This design was run with a modified .lib file in place of the original IHP SG13G2 PDK's. Gate delays, capacitances and power were changed (see the excerpt below), so these are not the results of the original IHP SG13G2. The PDK's .lef, .gds and wire RC files are unchanged.

**src/rtl/instruction_fetch.sv**
```systemverilog
// instruction_fetch
//   Fetch stage between the program counter and decode. Issues one
//   single-beat read per instruction and hands the word to decode over
//   valid/ready. It also pulses the PC count enable once per accepted
//   fetch and discards in-flight reads on a flush. Misaligned PCs and
//   reads that time out latch a sticky fault, which only reset clears.
//
//   Parameter
//     FETCH_TIMEOUT   max wait cycles for busReady per request (0 = no timeout)
//   Ports
//     clk, reset      system clock, synchronous active-high reset
//     pcValue         current program counter
//     pcCountEnable   one-cycle pulse: PC advances by 4 at this edge
//     flush           control-flow change, PC rewritten this cycle
//     busAddress      read address (0 while no request)
//     busReadRequest  read request, held until busReady
//     busReady        read completes this cycle, busData valid
//     busData         read data
//     instrValid      instrData/instrPC valid towards decode
//     instrReady      decode accepts when instrValid && instrReady
//     instrData       fetched instruction word
//     instrPC         address the instruction came from
//     fetchFault      sticky fault flag
//
//   state | meaning
//   FETCH | request at pcValue, waiting for busReady
//   HOLD  | instruction presented to decode, waiting for transfer
//   DRAIN | flushed read still outstanding at old address, result dropped
//   FAULT | misaligned PC or bus timeout, parked until reset
module instruction_fetch #(
  parameter int unsigned FETCH_TIMEOUT = 255
) (
  input  logic        clk,
  input  logic        reset,
  input  logic [31:0] pcValue,
  output logic        pcCountEnable,
  input  logic        flush,
  output logic [31:0] busAddress,
  output logic        busReadRequest,
  input  logic        busReady,
  input  logic [31:0] busData,
  output logic        instrValid,
  input  logic        instrReady,
  output logic [31:0] instrData,
  output logic [31:0] instrPC,
  output logic        fetchFault
);

  localparam logic [15:0] TIMEOUT = 16'(FETCH_TIMEOUT);

  typedef enum logic [1:0] {FETCH, HOLD, DRAIN, FAULT} state_t;

  state_t      state, state_nxt;
  logic [15:0] wait_cnt, wait_cnt_nxt;
  logic [31:0] fetch_addr;
  logic        load_instr;
  logic        clear_valid;
  logic        timeout;

  // Timeout only fires when busReady is low; a late completion in the
  // timeout cycle still wins.
  assign timeout = (TIMEOUT != 16'd0) && (wait_cnt == TIMEOUT) && !busReady;

  always_comb begin
    state_nxt      = state;
    wait_cnt_nxt   = wait_cnt;
    busReadRequest = 1'b0;
    busAddress     = 32'd0;
    pcCountEnable  = 1'b0;
    load_instr     = 1'b0;
    clear_valid    = 1'b0;

    case (state)
      FETCH: begin
        if (pcValue[1:0] != 2'b00) begin
          state_nxt = FAULT;
        end else begin
          busReadRequest = 1'b1;
          busAddress     = pcValue;
          if (busReady) begin
            wait_cnt_nxt = 16'd0;
            // A flush in the completion cycle drops the data and leaves
            // the PC to the redirect.
            if (!flush) begin
              pcCountEnable = 1'b1;
              load_instr    = 1'b1;
              state_nxt     = HOLD;
            end
          end else if (flush) begin
            wait_cnt_nxt = 16'd0;
            state_nxt    = DRAIN;
          end else if (timeout) begin
            state_nxt = FAULT;
          end else begin
            wait_cnt_nxt = wait_cnt + 16'd1;
          end
        end
      end

      HOLD: begin
        if (flush || instrReady) begin
          clear_valid  = 1'b1;
          wait_cnt_nxt = 16'd0;
          state_nxt    = FETCH;
        end
      end

      DRAIN: begin
        // Keep the original address: the bus must see a stable request.
        busReadRequest = 1'b1;
        busAddress     = fetch_addr;
        if (busReady) begin
          wait_cnt_nxt = 16'd0;
          state_nxt    = FETCH;
        end else if (timeout) begin
          state_nxt = FAULT;
        end else begin
          wait_cnt_nxt = wait_cnt + 16'd1;
        end
      end

      FAULT: begin
      end

      default: begin
        state_nxt = FAULT;
      end
    endcase

    if (reset) begin
      busReadRequest = 1'b0;
      busAddress     = 32'd0;
      pcCountEnable  = 1'b0;
    end
  end

  always_ff @(posedge clk) begin
    if (reset) begin
      state      <= FETCH;
      wait_cnt   <= 16'd0;
      fetch_addr <= 32'd0;
      instrValid <= 1'b0;
      instrData  <= 32'd0;
      instrPC    <= 32'd0;
    end else begin
      state    <= state_nxt;
      wait_cnt <= wait_cnt_nxt;
      if (state == FETCH) begin
        fetch_addr <= pcValue;
      end
      if (load_instr) begin
        instrValid <= 1'b1;
        instrData  <= busData;
        instrPC    <= pcValue;
      end else if (clear_valid) begin
        instrValid <= 1'b0;
      end
    end
  end

  assign fetchFault = (state == FAULT);

endmodule

```
**config.mk**
```make
export PLATFORM = ihp-sg13g2
export DESIGN_NAME = instruction_fetch
export DESIGN_NICKNAME = d
export VERILOG_FILES = /design/src/rtl/instruction_fetch.sv
export SDC_FILE = /design/constraint.sdc
export NUM_CORES = 1
export LEC_CHECK = 0
export BUFFER_PORTS_ARGS = -buffer_cell sg13g2_buf_2
export CAP_MARGIN = 5
export CORE_MARGIN = 20
export CORE_UTILIZATION = 58
export CTS_CLUSTER_DIAMETER = 120
export DETAILED_ROUTE_END_ITERATION = 7
export LIB_FILES = /design/modified/sg13g2_stdcell_typ_1p20V_25C.lib
export PLACE_DENSITY = 0.89
export SLEW_MARGIN = 40
export SYNTH_ARGS = -nofsm -noshare
export SYNTH_HDL_FRONTEND = slang
export SYNTH_SLANG_ARGS = --single-unit
```
**constraint.sdc**
```tcl
create_clock -name clk -period 3.2 [get_ports clk]
set_input_delay 0.32 -clock clk [delete_from_list [all_inputs] [get_ports clk]]
set_output_delay 0.32 -clock clk [all_outputs]
set_load 0.01 [all_outputs]
```
**ihp-sg13g2_excerpts/config.mk**
```make
# From ihp-sg13g2/config.mk (excerpt)
# A value set with ?= is a default, which the design's own settings replace.
export DONT_USE_CELLS += \
sg13g2_lgcp_1 \
sg13g2_sighold \
sg13g2_slgcp_1 \
sg13g2_dfrbp_2
export CORE_MARGIN ?= 17.5
export PLACE_DENSITY ?= 0.65
export MIN_ROUTING_LAYER    ?= Metal2
export MAX_ROUTING_LAYER    ?= Metal5
```
**ihp-sg13g2_excerpts/tech.lef**
```lef
# From ihp-sg13g2/lef/sg13g2_tech.lef (excerpt)
LAYER Metal2
  TYPE ROUTING ;
  DIRECTION VERTICAL ;
  PITCH 0.48 ;
  WIDTH 0.20 ;
END Metal2
LAYER Metal3
  TYPE ROUTING ;
  DIRECTION HORIZONTAL ;
  PITCH 0.42 ;
  WIDTH 0.20 ;
END Metal3
LAYER Metal4
  TYPE ROUTING ;
  DIRECTION VERTICAL ;
  PITCH 0.48 ;
  WIDTH 0.20 ;
END Metal4
LAYER Metal5
  TYPE ROUTING ;
  DIRECTION HORIZONTAL ;
  PITCH 0.42 ;
  WIDTH 0.20 ;
END Metal5
# From ihp-sg13g2/lef/sg13g2_stdcell.lef (excerpt)
SITE CoreSite
  CLASS CORE ;
  SIZE 0.48 BY 3.78 ;
END CoreSite
```
**ihp-sg13g2_excerpts/setRC.tcl**
```tcl
# From ihp-sg13g2/setRC.tcl (excerpt)
# kohm/um and pF/um, for estimates until the routed wires are extracted.
set_layer_rc -layer Metal2 -resistance 2.53519E-03 -capacitance 1.69121E-04
set_layer_rc -layer Metal3 -resistance 1.54329E-03 -capacitance 1.82832E-04
set_layer_rc -layer Metal4 -resistance 6.31424E-04 -capacitance 1.66454E-04
set_layer_rc -layer Metal5 -resistance 6.84051E-04 -capacitance 8.57431E-05
set_wire_rc -signal -resistance 2.07259E-03 -capacitance 1.73072E-04
set_wire_rc -clock -resistance 2.48603E-03 -capacitance 1.44812E-04
```
**ihp-sg13g2_excerpts/modified/cells.lib**
```liberty
/* modified .lib (not the original values) */
/* An excerpt, not the whole library; the values are the modified ones that the flow read. It holds,
   for a selection of cell families, the type with the most instances after synthesis (run 1). It
   also covers part of the worst setup path after layout (run 1). Delay tables are given for some
   arcs of that path, cut to the rows and columns near its slews and loads. Of an arc's conditions,
   only those that set its delay on the path are kept. The other tables are samples, cut to their
   first index points. Everything else is left out. */
/* /design/modified/sg13g2_stdcell_typ_1p20V_25C.lib (modified) */
library (sg13g2_stdcell_typ_1p20V_25C) {
  delay_model : table_lookup;
  capacitive_load_unit (1,pf);
  leakage_power_unit : "1pW";
  time_unit : "1ns";
  voltage_unit : "1V";
  nom_voltage : 1.2;
  power_lut_template (POWER_7x7ds1) {
    variable_1 : input_transition_time;
    variable_2 : total_output_net_capacitance;
  }
  lu_table_template (TIMING_DELAY_7x7ds1) {
    variable_1 : input_net_transition;
    variable_2 : total_output_net_capacitance;
  }
  power_lut_template (passive_POWER_7x1ds1) {
    variable_1 : input_transition_time;
  }
  cell (sg13g2_a21oi_1) {
    area : 9.072;
    cell_leakage_power : 68.6862;
    pin (Y) {
      direction : "output";
      function : "!((A1*A2)+B1)";
      internal_power () {
        related_pin : "B1";
        rise_power (POWER_7x7ds1) {
          index_1 ("0.0186, 0.0966, 0.174");
          index_2 ("0.001, 0.0234");
          values ( \
            "0.00136696, 0.0016397", \
            "0.00133073, 0.00148801", \
            "0.0014246, 0.00144134" \
          );
        }
      }
    }
    pin (A1) {
      direction : "input";
      capacitance : 0.00247141;
    }
    pin (A2) {
      direction : "input";
      capacitance : 0.00250058;
    }
    pin (B1) {
      direction : "input";
      capacitance : 0.0023602;
    }
  }
  cell (sg13g2_a22oi_1) {
    area : 10.8486;
    pin (Y) {
      direction : "output";
      function : "!((A1*A2)+(B1*B2))";
      timing () {
        related_pin : "A2";
        timing_sense : negative_unate;
        timing_type : combinational;
        when : "(A1 * B1)";
        cell_fall (TIMING_DELAY_7x7ds1) {
          index_1 ("0.3294, 0.6408, 1.263");
          index_2 ("0.0234, 0.039, 0.0648");
          values ( \
            "0.483911, 0.618971, 0.824035", \
            "0.638369, 0.802248, 1.03676", \
            "0.868083, 1.07957, 1.37533" \
          );
        }
      }
    }
    pin (A1) {
      direction : "input";
      capacitance : 0.00254496;
    }
    pin (A2) {
      direction : "input";
      capacitance : 0.00253847;
    }
    pin (B1) {
      direction : "input";
      capacitance : 0.00249105;
    }
    pin (B2) {
      direction : "input";
      capacitance : 0.00247262;
    }
  }
  cell (sg13g2_and2_1) {
    area : 9.072;
    cell_leakage_power : 61.9245;
    pin (X) {
      direction : "output";
      function : "(A*B)";
      timing () {
        related_pin : "A";
        timing_sense : positive_unate;
        timing_type : combinational;
        cell_rise (TIMING_DELAY_7x7ds1) {
          index_1 ("0.0186, 0.0966, 0.174");
          index_2 ("0.001, 0.0234, 0.039");
          values ( \
            "0.0815459, 0.166151, 0.219906", \
            "0.121139, 0.206941, 0.260603", \
            "0.147122, 0.23394, 0.287879" \
          );
        }
      }
    }
    pin (A) {
      direction : "input";
      capacitance : 0.00205947;
    }
    pin (B) {
      direction : "input";
      capacitance : 0.00205426;
    }
  }
  cell (sg13g2_buf_1) {
    area : 7.2576;
    cell_leakage_power : 56.2617;
    pin (X) {
      direction : "output";
      function : "A";
      timing () {
        related_pin : "A";
        timing_sense : positive_unate;
        timing_type : combinational;
        cell_rise (TIMING_DELAY_7x7ds1) {
          index_1 ("0.0186, 0.0966, 0.174");
          index_2 ("0.0234, 0.039, 0.0648");
          values ( \
            "0.121081, 0.166836, 0.24236", \
            "0.156689, 0.202519, 0.277925", \
            "0.179318, 0.22506, 0.300593" \
          );
        }
      }
    }
    pin (A) {
      direction : "input";
      capacitance : 0.00183335;
    }
  }
  cell (sg13g2_dfrbpq_1) {
    area : 48.9888;
    cell_leakage_power : 280.784;
    pin (Q) {
      direction : "output";
      function : "IQ";
      timing () {
        related_pin : "CLK";
        timing_sense : non_unate;
        timing_type : rising_edge;
        cell_rise (TIMING_DELAY_7x7ds1) {
          index_1 ("0.0186, 0.0966, 0.174");
          index_2 ("0.001, 0.0234, 0.039");
          values ( \
            "0.151623, 0.214909, 0.256926", \
            "0.188067, 0.251911, 0.29404", \
            "0.212965, 0.276693, 0.318811" \
          );
        }
      }
    }
    pin (CLK) {
      direction : "input";
      capacitance : 0.00216035;
      internal_power () {
        rise_power (passive_POWER_7x1ds1) {
          index_1 ("0.0186, 0.0966");
          values ( \
            "0.00629668, 0.00607648" \
          );
        }
      }
    }
    pin (D) {
      direction : "input";
      capacitance : 0.0011073;
    }
    pin (RESET_B) {
      direction : "input";
      capacitance : 0.00396759;
    }
    ff (IQ,IQN) {
      clear : "RESET_B'";
      clocked_on : "CLK";
      next_state : "D";
    }
  }
  cell (sg13g2_inv_1) {
    area : 5.4432;
    cell_leakage_power : 28.3514;
    pin (Y) {
      direction : "output";
      function : "!(A)";
      timing () {
        related_pin : "A";
        timing_sense : negative_unate;
        timing_type : combinational;
        cell_rise (TIMING_DELAY_7x7ds1) {
          index_1 ("0.0186, 0.0966, 0.174");
          index_2 ("0.001, 0.0234");
          values ( \
            "0.0228268, 0.0942356", \
            "0.0442151, 0.141391", \
            "0.0548998, 0.178743" \
          );
        }
      }
    }
    pin (A) {
      direction : "input";
      capacitance : 0.00226529;
    }
  }
  cell (sg13g2_mux2_1) {
    area : 18.144;
    cell_leakage_power : 113.316;
    pin (X) {
      direction : "output";
      function : "(!S*A0)+(S*A1)";
      timing () {
        related_pin : "A1";
        timing_sense : positive_unate;
        timing_type : combinational;
        cell_rise (TIMING_DELAY_7x7ds1) {
          index_1 ("0.174, 0.3294, 0.6408");
          index_2 ("0.001, 0.0234, 0.039");
          values ( \
            "0.146993, 0.235191, 0.285274", \
            "0.182569, 0.27695, 0.327169", \
            "0.231987, 0.339213, 0.389625" \
          );
        }
      }
    }
    pin (A0) {
      direction : "input";
      capacitance : 0.00316983;
    }
    pin (A1) {
      direction : "input";
      capacitance : 0.00328846;
    }
    pin (S) {
      direction : "input";
      capacitance : 0.00575735;
    }
  }
  cell (sg13g2_nand2_1) {
    area : 7.2576;
    cell_leakage_power : 51.1847;
    pin (Y) {
      direction : "output";
      function : "!(A*B)";
      timing () {
        related_pin : "A";
        timing_sense : negative_unate;
        timing_type : combinational;
        cell_rise (TIMING_DELAY_7x7ds1) {
          index_1 ("0.0186, 0.0966");
          index_2 ("0.001, 0.0234");
          values ( \
            "0.022718, 0.0868603", \
            "0.0437056, 0.129513" \
          );
        }
      }
      internal_power () {
        related_pin : "B";
        rise_power (POWER_7x7ds1) {
          index_1 ("0.0186, 0.0966");
          index_2 ("0.001, 0.0234");
          values ( \
            "0.00172634, 0.00185691", \
            "0.00159133, 0.00173643" \
          );
        }
      }
    }
    pin (A) {
      direction : "input";
      capacitance : 0.00230874;
    }
    pin (B) {
      direction : "input";
      capacitance : 0.0023825;
    }
  }
  cell (sg13g2_nor2_1) {
    area : 7.2576;
    cell_leakage_power : 37.3156;
    pin (Y) {
      direction : "output";
      function : "!(A+B)";
    }
    pin (A) {
      direction : "input";
      capacitance : 0.00288865;
    }
    pin (B) {
      direction : "input";
      capacitance : 0.00277311;
    }
  }
  cell (sg13g2_nor2b_1) {
    area : 9.072;
    pin (Y) {
      direction : "output";
      function : "!(A+!B_N)";
      timing () {
        related_pin : "A";
        timing_sense : negative_unate;
        timing_type : combinational;
        cell_fall (TIMING_DELAY_7x7ds1) {
          index_1 ("0.0186, 0.0966, 0.174");
          index_2 ("0.0234, 0.039");
          values ( \
            "0.128997, 0.189369", \
            "0.209629, 0.275245", \
            "0.269763, 0.346803" \
          );
        }
      }
    }
    pin (A) {
      direction : "input";
      capacitance : 0.00277731;
    }
    pin (B_N) {
      direction : "input";
      capacitance : 0.00215263;
    }
  }
  cell (sg13g2_o21ai_1) {
    area : 9.072;
    cell_leakage_power : 59.5208;
    pin (Y) {
      direction : "output";
      function : "!((A1+A2)*B1)";
      timing () {
        related_pin : "A1";
        timing_sense : negative_unate;
        timing_type : combinational;
        cell_rise (TIMING_DELAY_7x7ds1) {
          index_1 ("0.0186, 0.0966, 0.174");
          index_2 ("0.001, 0.0234, 0.039");
          values ( \
            "0.0895676, 0.29966, 0.443519", \
            "0.127767, 0.343083, 0.48732", \
            "0.152605, 0.380245, 0.525011" \
          );
        }
      }
    }
    pin (A1) {
      direction : "input";
      capacitance : 0.00300068;
    }
    pin (A2) {
      direction : "input";
      capacitance : 0.00297313;
    }
    pin (B1) {
      direction : "input";
      capacitance : 0.00285657;
    }
  }
  cell (sg13g2_or2_1) {
    area : 9.072;
    cell_leakage_power : 49.4048;
    pin (X) {
      direction : "output";
      function : "(A+B)";
      timing () {
        related_pin : "A";
        timing_sense : positive_unate;
        timing_type : combinational;
        cell_rise (TIMING_DELAY_7x7ds1) {
          index_1 ("0.0186, 0.0966, 0.174");
          index_2 ("0.001, 0.0234, 0.039");
          values ( \
            "0.0749677, 0.162714, 0.220479", \
            "0.124395, 0.212837, 0.270674", \
            "0.156271, 0.245869, 0.303651" \
          );
        }
      }
    }
    pin (A) {
      direction : "input";
      capacitance : 0.00204906;
    }
    pin (B) {
      direction : "input";
      capacitance : 0.00190661;
    }
  }
  cell (sg13g2_tiehi) {
    area : 7.2576;
    cell_leakage_power : 42.3883;
    pin (L_HI) {
      direction : "output";
      function : "1";
    }
  }
  cell (sg13g2_xnor2_1) {
    area : 14.5152;
    cell_leakage_power : 177.238;
    pin (Y) {
      direction : "output";
      function : "!(A^B)";
      timing () {
        related_pin : "A";
        timing_sense : non_unate;
        timing_type : combinational;
        cell_rise (TIMING_DELAY_7x7ds1) {
          index_1 ("0.0186, 0.0966, 0.174");
          index_2 ("0.001, 0.0234");
          values ( \
            "0.0636434, 0.218106", \
            "0.0958672, 0.255742", \
            "0.115885, 0.288249" \
          );
        }
      }
    }
    pin (A) {
      direction : "input";
      capacitance : 0.00590288;
    }
    pin (B) {
      direction : "input";
      capacitance : 0.00534273;
    }
  }
}
```
Results with the modified .lib:
-- Word level (Yosys, flattened, before mapping)
Cells that the tools add are included.
- register bits: 115
- bits of input ports: 69
- output and inout port bits: 100
- word-level logic and storage cells: 53
- add/sub/neg operators: 1
- equal/unequal tests: 7
- muxes and demuxes: 30
- reductions and logical operators: 9
- operators with widths (kind ; count):
    16-bit two-way mux ; 6
    32-bit two-way mux ; 2
    32-bit case mux with 2 select lines ; 1
    16-bit case mux with 3 select lines ; 1
    16-bit by 1-bit adder with 16-bit output, second input constant ; 1
    16-bit by 8-bit equality test with 1-bit output, second input constant ; 1
    2-bit two-way mux ; 7
    1-bit two-way mux ; 11
    2-bit case mux with 3 select lines ; 1
    3-bit AND reduction ; 2
    2-bit equality test, second input constant ; 2
    2-bit inequality test, second input constant ; 2
    4-bit inequality test, second input constant ; 1
    2-bit nonzero test ; 2
    3-bit nonzero test ; 1
    2-bit by 1-bit equality test with 1-bit output, second input constant ; 1
    2-bit zero test ; 1
    1-bit case mux with 2 select lines ; 1
    1-bit logical AND ; 1
    1-bit zero test ; 1
    1-bit logical OR ; 1

-- Longest topological paths before layout
Gate-level depths: netlist (run 1).
- word-level depth: 7
- gate-level depth with buffers: 9
- gate-level depth less buffers: 5

-- Least setup slack after synthesis (run 1)
No wires, ideal clock.
- path type: input to output
- from: in pcValue[0]
- to: out pcCountEnable
- arrival time: 1.291 ns
- required time: 2.880 ns
- slack: 1.589 ns
- stages on the path: 6
- buffers on the path: 2
- path through: nor4_2 -> nand2_1 -> or2_1 -> buf_2 -> buf_2 -> nor2_1
- word-level cells in the longest chain between the ends: 4
- ends and longest elaborated chain (element ; RTL line ; RTL):
    start, declared ; 35 ; input logic [31:0] pcValue,
    2-bit nonzero test ; 75 ; if (pcValue[1:0] != 2'b00) begin
    1-bit two-way mux ; 75 ;
    1-bit two-way mux ; 73 ; case (state)
    1-bit two-way mux ; 130 ; if (reset) begin
    end, declared ; 36 ; output logic pcCountEnable,
Every way passes these cells.

-- Final worst setup path (run 1)
- from: reg state[0]
- to: reg wait_cnt[11]
- word-level cells in the longest chain between the ends: 3
- elaborated cells on any way between the ends: 8
- those cells by class: eq/ne (4); mux (1); reduce/logical (3)
- ends and longest elaborated chain (element ; RTL line ; RTL):
    start, declared ; 53 ; state_t state, state_nxt;
    start signal, assigned ; 146 ; state <= state_nxt;
    2-bit by 1-bit equality test with 1-bit output (tied with other cells) ; 73 ;
    2-bit inequality test (no line) or 3-bit nonzero test (tied branches) ; -- ;
    3-bit AND reduction (no line) ; -- ;
    end signal, assigned ; 147 ; wait_cnt <= wait_cnt_nxt;
    end, declared ; 54 ; logic [15:0] wait_cnt, wait_cnt_nxt;
Several ways; a longest one is shown, not always the timed one.
A chain may end at the register's enable or synchronous reset.

-- Use of the excerpt's cells after synthesis (run 1)
- cells by type (cell ; count ; total area (um^2)):
    nand2_1 ; 207 ; 1502.3
    dfrbpq_1 ; 115 ; 5633.7
    a21oi_1 ; 107 ; 970.7
    nor2_1 ; 52 ; 377.4
    buf_1 ; 42 ; 304.8
    a22oi_1 ; 33 ; 358.0
    o21ai_1 ; 17 ; 154.2
    and2_1 ; 12 ; 108.9
    inv_1 ; 10 ; 54.4
    or2_1 ; 4 ; 36.3
    xnor2_1 ; 2 ; 29.0
    nor2b_1 ; 2 ; 18.1
    mux2_1 ; 1 ; 18.1
    tiehi ; 1 ; 7.3
    types not in the excerpt (17) ; 67 ; 811.0
    total ; 672 ; 10384.4

-- Worst setup path after layout (run 1), arc by arc
Loads are pin plus wire capacitance. Wire resistance can move a delay away from a plain table lookup.
- path type: register to register
- clock arrival at the launching flip-flop: 0.4112 ns
- arc by arc (cell ; timing arc ; transitions ; input wire delay (ns) ; input transition (ns) ; fanout ; load capacitance (pF) ; cell delay (ns) ; arrival at the output (ns)):
    dfrbpq_1 ; CLK -> Q ; rise -> rise ; 0.0000 ; 0.0366 ; 3 ; 0.0144 ; 0.1978 ; 0.6090
    buf_1 ; A -> X ; rise -> rise ; 0.0001 ; 0.0649 ; 8 ; 0.0306 ; 0.1633 ; 0.7724
    nor2b_1 ; A -> Y ; rise -> fall ; 0.0002 ; 0.1371 ; 8 ; 0.0302 ; 0.2720 ; 1.0446
    a221oi_1 ; C1 -> Y ; fall -> rise ; 0.0001 ; 0.2043 ; 8 ; 0.0284 ; 0.6176 ; 1.6623
    a22oi_1 ; A2 -> Y ; rise -> fall ; 0.0006 ; 0.7353 ; 6 ; 0.0313 ; 0.7598 ; 2.4227
    a21oi_1 ; B1 -> Y ; fall -> rise ; 0.0004 ; 0.5296 ; 1 ; 0.0082 ; 0.3727 ; 2.7958
    mux2_1 ; A1 -> X ; rise -> rise ; 0.0001 ; 0.2998 ; 1 ; 0.0049 ; 0.1918 ; 2.9878
- arrival time: 2.9878 ns
- required time: 3.5002 ns
- slack: 0.5124 ns

Results with the modified .lib:
==> results of run 1 <==
[where the power goes]
part	switching [mW]	internal, mW
sequential	0.0268	1.17
clock	0.399	0.621
combinational	0.220	0.0999
total	0.646	1.89
[final timing paths]
path / start / endpoint / slack, ns / cells after the start
worst max-delay path: state[0] / wait_cnt[11] / 0.51 / 6
worst min register to register: instrPC[1] / instrPC[1] / 0.28 / 1
worst max register to register: state[0] / wait_cnt[11] / 0.51 / 6
worst min-delay path: busData[24] / instrData[24] / 0.11 / 3
[flip-flops by register name, summed over array words and instances (netlist names)]
name / cells
fetch_addr: 32
instrData: 32
instrPC: 32
wait_cnt: 16
state: 2
instrValid: 1
[cell usage after synthesis]
| library cell | number | area [um^2] |
|---|---|---|
| nand2_1 | 207 | 1502 |
| dfrbpq_1 | 115 | 5634 |
| a21oi_1 | 107 | 970.7 |
| nor2_1 | 52 | 377.4 |
| buf_1 | 42 | 304.8 |
| a22oi_1 | 33 | 358.0 |
| o21ai_1 | 17 | 154.2 |
| buf_2 | 16 | 145.2 |
| and2_1 | 12 | 108.9 |
| inv_1 | 10 | 54.43 |
| nand4_1 | 8 | 87.09 |
| nand3_1 | 7 | 63.50 |
| buf_8 | 6 | 141.5 |
| nor3_1 | 6 | 54.43 |
| nor4_1 | 5 | 54.43 |
| and3_1 | 4 | 50.80 |
| or2_1 | 4 | 36.29 |
| a221oi_1 | 3 | 43.55 |
| a21o_1 | 2 | 25.40 |
| nand2b_1 | 2 | 18.14 |
| nor2b_1 | 2 | 18.14 |
| nor4_2 | 2 | 43.55 |
| xnor2_1 | 2 | 29.03 |
| and4_1 | 1 | 14.52 |
| buf_4 | 1 | 14.52 |
| mux2_1 | 1 | 18.14 |
| nor2_2 | 1 | 10.89 |
| nor3_2 | 1 | 16.33 |
| or3_1 | 1 | 12.70 |
| tiehi | 1 | 7.258 |
| xor2_1 | 1 | 14.52 |
[final cells by class]
type | count | share of cell area (%)
flip-flops and latches | 115 | 41.71
multi-input cells | 481 | 30.24
repair buffers | 230 | 14.61
clock buffers | 49 | 6.340
tie cells | 115 | 6.179
clock inverters | 13 | 0.5238
inverters | 10 | 0.4030
[tightest hold or removal path, cell delays in order]
cell and delay (ns):
buf_2 0.06, nand2_1 0.03, a21oi_1 0.08
[cells by family (layout without fill, tap and decap cells)]
logic type,Yosys count,in the layout,synth area share [%]
flip-flops,115,115,54.25
AND/OR/NAND/NOR,315,315,23.78
XOR/XNOR,3,3,0.4193
other,1,115,0.06989
AO/OA/AOI/OAI,162,162,14.94
buffers and inverters,75,302,6.360
multiplexers,1,1,0.1747
[routing by layer]
metal | share of wire, % | global-route usage [%] | routed length, um
Metal5 | 0.072 | 0 | 18
Metal4 | 4.6 | 0.5820 | 1142
Metal3 | 44 | 16.78 | 10890
Metal2 | 52 | 28.61 | 12850
==> summary.txt, run 1 <==
Floorplanning
  • Die ar.: 30210 um^2
  • Core area: about 17000 um^2
  • # IOs: approximately 170
  • Placement Rows: 34
  • Number of well taps: 0
  • Die height: about 170 um
  • Die W: around 170 um
  • Initial Utilization: 60.56%

STA
  • Setup tns final: 0 ns
  • Final worst slack: just over 0.5 ns
  • Minimum clock period: approximately 2.7 ns
  • RSZ-0062 raised after global routing: false
  • Tightest hold margin: roughly 0.11 ns
  • Fmax achieved: 372.1 MHz
  • Final setup viols: 0
  • Max-slew violation count: 0
  • Hold Fails Final Rpt: 0
  • Worst-case clock skew: between 0.01 and 0.015 ns
  • Final Cycle Share: a little over four fifths
  • Number of max-fanout violations in the final report: 1
  • Slew HR: between 70% and 80%
  • Worst-Margin Slew: 0.7355 ns

Cells and area
  • Most frequent cells in the layout: nand2_1, buf_2, dfrbpq_1, tiehi, a21oi_1
  • Area grow syn2layout: 30.07%
  • # fillers: a little over 700
  • Multi-input logic area: 4084 um^2
  • Seq. cell area: 5634 um^2
  • Finished Core Util: slightly below 80%
  • Post-route insts no fill: 1013
  • Share of cells above drive strength 1: 21.82%
  • Antenna fix cells: 0
  • Design area: 13510 um^2
  • Commonest non-fill, non-tap cell in the layout: nand2_1
  • Nets: between 1000 and 1500

Worst setup path
  • Worst path slowest cell: a22oi_1
  • Peak fanout along the critical path: 8
  • CP top delay family: compound AO/OA/AOI/OAI gates
  • CP Capture Type: flop
  • WP buf/inv: 1
  • Worst-path cell chain: buf_1, nor2b_1, a221oi_1, a22oi_1, a21oi_1, mux2_1
  • Critical path class: reg2reg
  • Setup crit start kind: flop
  • Slowest Stage Delay on Critical Path: approximately 0.76 ns
  • Worst Path Arrival: 2.99 ns
  • Critical path data required time: approximately 3.5 ns

Power
  • Power Density: 187.5 nW/um^2
  • Peak VDD IR: 3.613 mV
  • Static Leakage: between 150 and 200 nW
  • Final Power: between 2 and 3 mW

Synthesis
  • Yosys warns: 1
  • Synth Instances: 672
  • Cell area after synthesis: between 10000 and 15000 um^2
  • FF+latch count, synth: roughly 120
  • Post-synthesis cell type count: 31
  • Seq/Total Area, Yosys: a little over half
  • Syn avg cell area: between 15 and 20 um^2

Drt
  • WL/cell: around 25 um
  • Final ANT Viol Nets: 0
  • DRC Markers: 0
  • Vias: ~5700
  • Iter 0 DRT Violations: 364
  • DRT Pass-1 Iters: 5
  • Via/cell ratio: between 5 and 6
  • Routed WL: around 25000 um

Clocking
  • CTS tree: done
  • Root cell of the clock tree: buf_4
  • Postcts setup bufs: 0
  • Post-cts resize count: 0
  • CTS Buffer Depth: 3
  • H-tree levels: 5
  • Later-pin clock latency in the skew report: roughly 0.42 ns
  • CTS Sinks: ~120
  • CTS hold repair buffers: 0
  • Reg clk slew, reported paths: 0.04 ns
  • TritonCTS Buffers: 49

Global route
  • Vias in the first global route: 5700
  • Grt total ovfl: 0
  • Pin count of the biggest net entering global routing: 17
  • Total GRT Usage: about 11%
  • Global-route wire length before repair: between 30000 and 40000 um
  • Antenna violations before repair: 0

Placement
  • PortBufs: approximately 170
  • Dpl cells: between 900 and 1000
  • Final Wtd Congestion: around 0.63
  • Worst slack at placement: roughly 0.63 ns
  • Placement Cell Area: approximately 13000 um^2
  • Detailed placement HPWL: between 15000 and 20000 um

Outcome
  • Violated checks: max-fanout violations
  • Status: finished, violations left

Min path
  • Hold Crit Class: in2reg

Run
  • Maxcap violations: 0
No activity file was read; power rests on OpenSTA's default activity.
==> inputs of run 2 (changes only) <==
Settings changed: CORE_UTILIZATION 58 to 48, PLACE_DENSITY 0.89 to 0.79.
Clock period 3.2 ns to 2.4 ns, I/O delays scaled along.
Results with the modified .lib:
==> run 2 against run 1 <==
Net effect: the flow still finishes with violations (max-fanout violations); count of clock-buffer cells in the layout unchanged; core utilization fell by 11 points; combinational power is 34% higher; register-to-register slack better by 0.03 ns.
==> summary.txt, run 2 (synthesized netlist as in run 1, its figures left out) <==
Outcome
  • Status: finished, violations left
  • Violated checks: max-fanout violations

Drt
  • DRC Markers: 0
  • WL/cell: 23.88 um
  • Vias: roughly 5600
  • Iter 0 DRT Violations: ~330
  • Final ANT Viol Nets: 0
  • DRT Pass-1 Iters: 4
  • Via/cell ratio: about 5.4
  • Routed WL: ~24000 um

Cells and area
  • Antenna fix cells: 0
  • Most frequent cells in the layout: nand2_1, buf_2, dfrbpq_1, tiehi, a21oi_1
  • Post-route insts no fill: roughly 1000
  • Commonest non-fill, non-tap cell in the layout: nand2_1
  • # fillers: between 1000 and 1500
  • Area grow syn2layout: 37.16%
  • Largest regs: fetch_addr (32), instrData (32), instrPC (32)
  • Design area: approximately 14000 um^2
  • Share of cells above drive strength 1: about 22%
  • Nets: between 1000 and 1500
  • Finished Core Util: just under 70%

Clocking
  • Later-pin clock latency in the skew report: approximately 0.35 ns
  • CTS Buffer Depth: 3
  • Reg clk slew, reported paths: about 0.020 ns
  • Root cell of the clock tree: buf_8
  • CTS Sinks: between 100 and 150
  • TritonCTS Buffers: a little under 50
  • Post-cts resize count: 0
  • H-tree levels: 5
  • CTS tree: done
  • Postcts setup bufs: 0
  • CTS hold repair buffers: 0

Floorplanning
  • Placement Rows: 38
  • Die ar.: 35000 um^2
  • # IOs: 169
  • Number of well taps: 0
  • Die height: 187.1 um
  • Initial Utilization: 49.23%
  • Die W: between 150 and 200 um
  • Core area: roughly 21000 um^2

Placement
  • Worst slack at placement: about 0.54 ns
  • PortBufs: between 150 and 200
  • Dpl cells: a little under 1000
  • Final Wtd Congestion: roughly 0.57
  • Detailed placement HPWL: 18790 um
  • Placement Cell Area: between 10000 and 15000 um^2

Global route
  • Metal3 Use GR: approximately 15%
  • Pin count of the biggest net entering global routing: 17
  • Global-route wire length before repair: approximately 37000 um
  • Grt total ovfl: 0
  • Antenna violations before repair: 0
  • Metal4 GRT Util: less than 1%
  • Grt Metal2 use: between 20 and 25%
  • GRT Max-Usage Layer: Metal2
  • Total GRT Usage: 9.286%
  • Vias in the first global route: ~5600

Worst setup path
  • Peak fanout along the critical path: 8
  • R2R Setup Slk: around 0.54 ns
  • Crit path to: busAddress[29]
  • Worst r2r src: state[0]
  • Critical path class: reg2out
  • Setup crit start kind: flop
  • Worst Path Arrival: 1.93 ns
  • Reg2reg path depth: 8
  • CP Capture Type: output pin
  • Worst setup path startpoint: state[0]
  • FF-to-FF End: wait_cnt[10]
  • Critical path data required time: 2.16 ns

STA
  • Final worst slack: about 0.23 ns
  • Final setup viols: 0
  • RSZ-0062 raised after global routing: false
  • Slew HR: between 80% and 90%
  • Fmax achieved: around 460 MHz
  • Number of max-fanout violations in the final report: 1
  • Tightest hold margin: around 0.10 ns
  • Minimum clock period: 2.171 ns
  • Hold Fails Final Rpt: 0
  • Max-slew violation count: 0
  • Worst-case clock skew: approximately 0.0065 ns
  • Setup tns final: 0 ns
  • Final Cycle Share: 90.47%
  • Worst-Margin Slew: between 0.4 and 0.5 ns

Power
  • Static Leakage: about 340 nW
  • Power Density: 304.3 nW/um^2
  • Final Power: 4.334 mW
  • Peak VDD IR: 6.179 mV

Min path
  • Hold Crit Class: in2reg
  • Cell depth of the worst hold path: 3

Run
  • Maxcap violations: 0
==> run 2: cell types whose count changed in the layout (fill, tap and decap cells not counted), sizes merged <==
cell	delta
buf	+11
==> run 2: routing by layer <==
metal	part of all wire, %	wire (um)	up-vias
Metal5	0.086	21	-
Metal4	3.6	883	4
Metal2	51	12360	2503
Metal1	-	-	2912
Metal3	46	11190	138
==> run 2: how the worst min path moves through the flow <==
stage | start | end | slack (ns)
2_1_floorplan | instrPC[0] | instrPC[0] | 0.29
3_3_place_gp | instrPC[1] | instrPC[1] | 0.27
3_5_place_dp | instrPC[0] | instrPC[0] | 0.27
4_1_cts | busData[9] | instrData[9] | 0.09
5_1_grt | busData[27] | instrData[27] | 0.08
6_report | busData[18] | instrData[18] | 0.10
==> run 2: layout make-up <==
| cell class | instances | area, um^2 | share of cell area (%) |
|---|---|---|---|
| inverters | 10 | 54.43 | 0.3821 |
| multi-input cells | 481 | 4084 | 28.67 |
| clock inverters | 13 | 70.76 | 0.4968 |
| clock buffers | 49 | 1504 | 10.56 |
| flip-flops and latches | 115 | 5634 | 39.55 |
| tie cells | 115 | 834.6 | 5.859 |
| repair buffers | 241 | 2063 | 14.48 |
==> run 2: power by group <==
part           internal [mW]  switching [mW]
sequential              1.56          0.0341
combinational          0.139           0.290
clock                   1.64           0.670
total                   3.34           0.994
==> run 2: worst max-delay path, cell delays in order (launching register included) <==
cell and delay, ns:
dfrbpq_1 0.19, buf_1 0.13, nor4_2 0.19, buf_1 0.21
buf_1 0.18, buf_1 0.19, a22oi_1 0.21, nor2_1 0.15
buf_2 0.13
==> inputs of run 3 (changes only) <==
Settings changed: RECOVER_POWER from default to 100.
Results with the modified .lib:
==> run 3 against run 2 <==
Net effect: the run still ends with max-fanout violations unresolved; clock power barely moved; total power fell by 0.19%; register-to-register slack got worse by 0.14 ns; cell area fell by 1.4%; critical path depth did not move; sequential power barely moved; via count fell by 0.47%; critical endpoint is now busAddress[12]; hold slack got worse by 0.0016 ns.
==> summary.txt, run 3 (synthesized netlist as in run 1, its figures left out) <==
Drt
  • DRC Markers: 0
  • Iter 0 DRT Violations: roughly 320
  • Vias: roughly 5500
  • Final ANT Viol Nets: 0
  • DRT Pass-1 Iters: 4
  • Via/cell ratio: between 5 and 6
  • Routed WL: roughly 24000 um
  • WL/cell: 23.74 um

STA
  • Worst-Margin Slew: 0.4084 ns
  • Max-slew violation count: 0
  • Worst-case clock skew: about 0.0074 ns
  • RSZ-0062 raised after global routing: false
  • Final setup viols: 0
  • Final Cycle Share: between 90% and 100%
  • Minimum clock period: about 2.2 ns
  • Number of max-fanout violations in the final report: 1
  • Fmax achieved: roughly 460 MHz
  • Slew HR: a little over four fifths
  • Setup tns final: 0 ns
  • Hold Fails Final Rpt: 0

Worst setup path
  • Setup crit start kind: flop
  • R2R Setup Slk: 0.40 ns
  • FF-to-FF End: wait_cnt[10]
  • CP Capture Type: output pin
  • Reg2reg path depth: 8
  • Critical path data required time: 2.16 ns
  • Worst r2r src: state[0]
  • Peak fanout along the critical path: 8
  • Worst Path Arrival: roughly 1.9 ns
  • Critical path class: reg2out

Clocking
  • TritonCTS Buffers: 49
  • Later-pin clock latency in the skew report: between 0.3 and 0.4 ns
  • CTS Sinks: between 100 and 150
  • Reg clk slew, reported paths: roughly 0.02 ns
  • Post-cts resize count: 0
  • CTS Buffer Depth: 3
  • CTS tree: done
  • Postcts setup bufs: 0
  • H-tree levels: 5
  • CTS hold repair buffers: 0
  • Root cell of the clock tree: buf_8

Cells and area
  • Commonest non-fill, non-tap cell in the layout: nand2_1
  • Nets: roughly 1100
  • Most frequent cells in the layout: nand2_1, buf_1, dfrbpq_1, tiehi, a21oi_1
  • Largest regs: fetch_addr (32), instrData (32), instrPC (32)
  • Antenna fix cells: 0
  • # fillers: roughly 1100
  • Share of cells above drive strength 1: between 10 and 15%
  • Area grow syn2layout: 35.22%
  • Design area: 14040 um^2

Run
  • Maxcap violations: 0

Min path
  • Cell depth of the worst hold path: 3
  • Hold Crit Class: in2reg
  • WHS Endpoint: instrData[28]
  • Hold_sp: busData[28]

Floorplanning
  • Initial Utilization: between 40% and 50%
  • Die W: between 150 and 200 um
  • Placement Rows: 38
  • # IOs: 169
  • Core area: around 21000 um^2
  • Number of well taps: 0
  • Die height: between 150 and 200 um
  • Die ar.: 35000 um^2

Outcome
  • Status: finished, violations left
  • Violated checks: max-fanout violations

Global route
  • Vias in the first global route: 5585
  • Global-route wire length before repair: around 37000 um
  • Antenna violations before repair: 0
  • Total GRT Usage: a little under a tenth
  • Pin count of the biggest net entering global routing: 17
  • Grt total ovfl: 0

Placement
  • Final Wtd Congestion: approximately 0.57
  • PortBufs: around 170
  • Detailed placement HPWL: ~19000 um
  • Placement Cell Area: about 13000 um^2

Power
  • Final Power: about 4.3 mW
  • Peak VDD IR: approximately 7.3 mV
  • Sequential share of power: between 30% and 40%
  • Combinational Power Share: 9.7%
  • Sw frac: between 20% and 30%
  • Power Density: roughly 310 nW/um^2
  • Clock share of power: ~54%
  • P_sw: 0.9945 mW
  • Static Leakage: between 300 and 400 nW
  • Internal Dissipation: between 3 and 4 mW
run 3: changes by cell type in the layout (fill, tap and decap cells not counted):
cell and change:
nor3_1 +1, buf_2 -105, nor3_2 -1, nor2_1 +1
buf_1 +105, nor2_2 -1
run 3: worst max-delay path, stage by stage (launching register included):
cell      delay (ns)
dfrbpq_1        0.19
buf_1           0.12
nor4_2          0.19
buf_1           0.20
buf_1           0.18
buf_1           0.20
a22oi_1         0.19
nor2_1          0.16
buf_1           0.14
run 3: worst max-delay path by stage:
stage | from | endpoint | slack [ns] | cells past startpoint
after global routing | state[0] | busAddress[18] | 0.05 | 8
after CTS | state[0] | busAddress[15] | 0.21 | 8
after global placement | pcValue[0] | busAddress[12] | 0.54 | 8
final | state[0] | busAddress[12] | 0.23 | 8
after detailed placement | pcValue[0] | busAddress[12] | 0.54 | 8
after floorplan | state[1] | pcCountEnable | 0.92 | 7
run 3: layout make-up:
cell class / count / area (um^2) / area share, %
flip-flops and latches: 115 / 5634 / 40.12
repair buffers: 241 / 1872 / 13.33
clock buffers: 49 / 1504 / 10.71
tie cells: 115 / 834.6 / 5.943
clock inverters: 13 / 70.76 / 0.5039
multi-input cells: 481 / 4073 / 29.01
inverters: 10 / 54.43 / 0.3876
run 3: through the flow:
stage / hold slack, ns / std cells / setup WS, ns / utilization [%]
floorplan: 0.2881 / 786 / 0.9187 / -
global placement: 0.2685 / 962 / 0.5438 / 60.05
detailed placement: 0.2718 / 962 / 0.5427 / 60.05
CTS: 0.08734 / 1024 / 0.2059 / 67.52
global route: 0.08267 / 1024 / 0.05238 / 66.56
finish: 0.1029 / 1024 / 0.2288 / 66.56
run 3: layer usage:
| layer | wire (um) | share of wire [%] | GRT usage [%] | vias to the layer above |
|---|---|---|---|---|
| Metal2 | 12400 | 51 | 23.12 | 2480 |
| Metal1 | - | - | - | 2912 |
| Metal5 | 7 | 0.029 | 0 | - |
| Metal3 | 11130 | 46 | 14.85 | 137 |
| Metal4 | 771 | 3.2 | 0.07780 | 2 |
run 3: power by group through the flow:
stage	logic, mW	clock network, mW	registers (mW)
2_1_floorplan	0.251	0	1.59
3_3_place_gp	0.408	0	1.60
3_5_place_dp	0.417	0	1.60
4_1_cts	0.422	2.33	1.59
5_1_grt	0.475	2.42	1.60
6_report	0.417	2.31	1.59
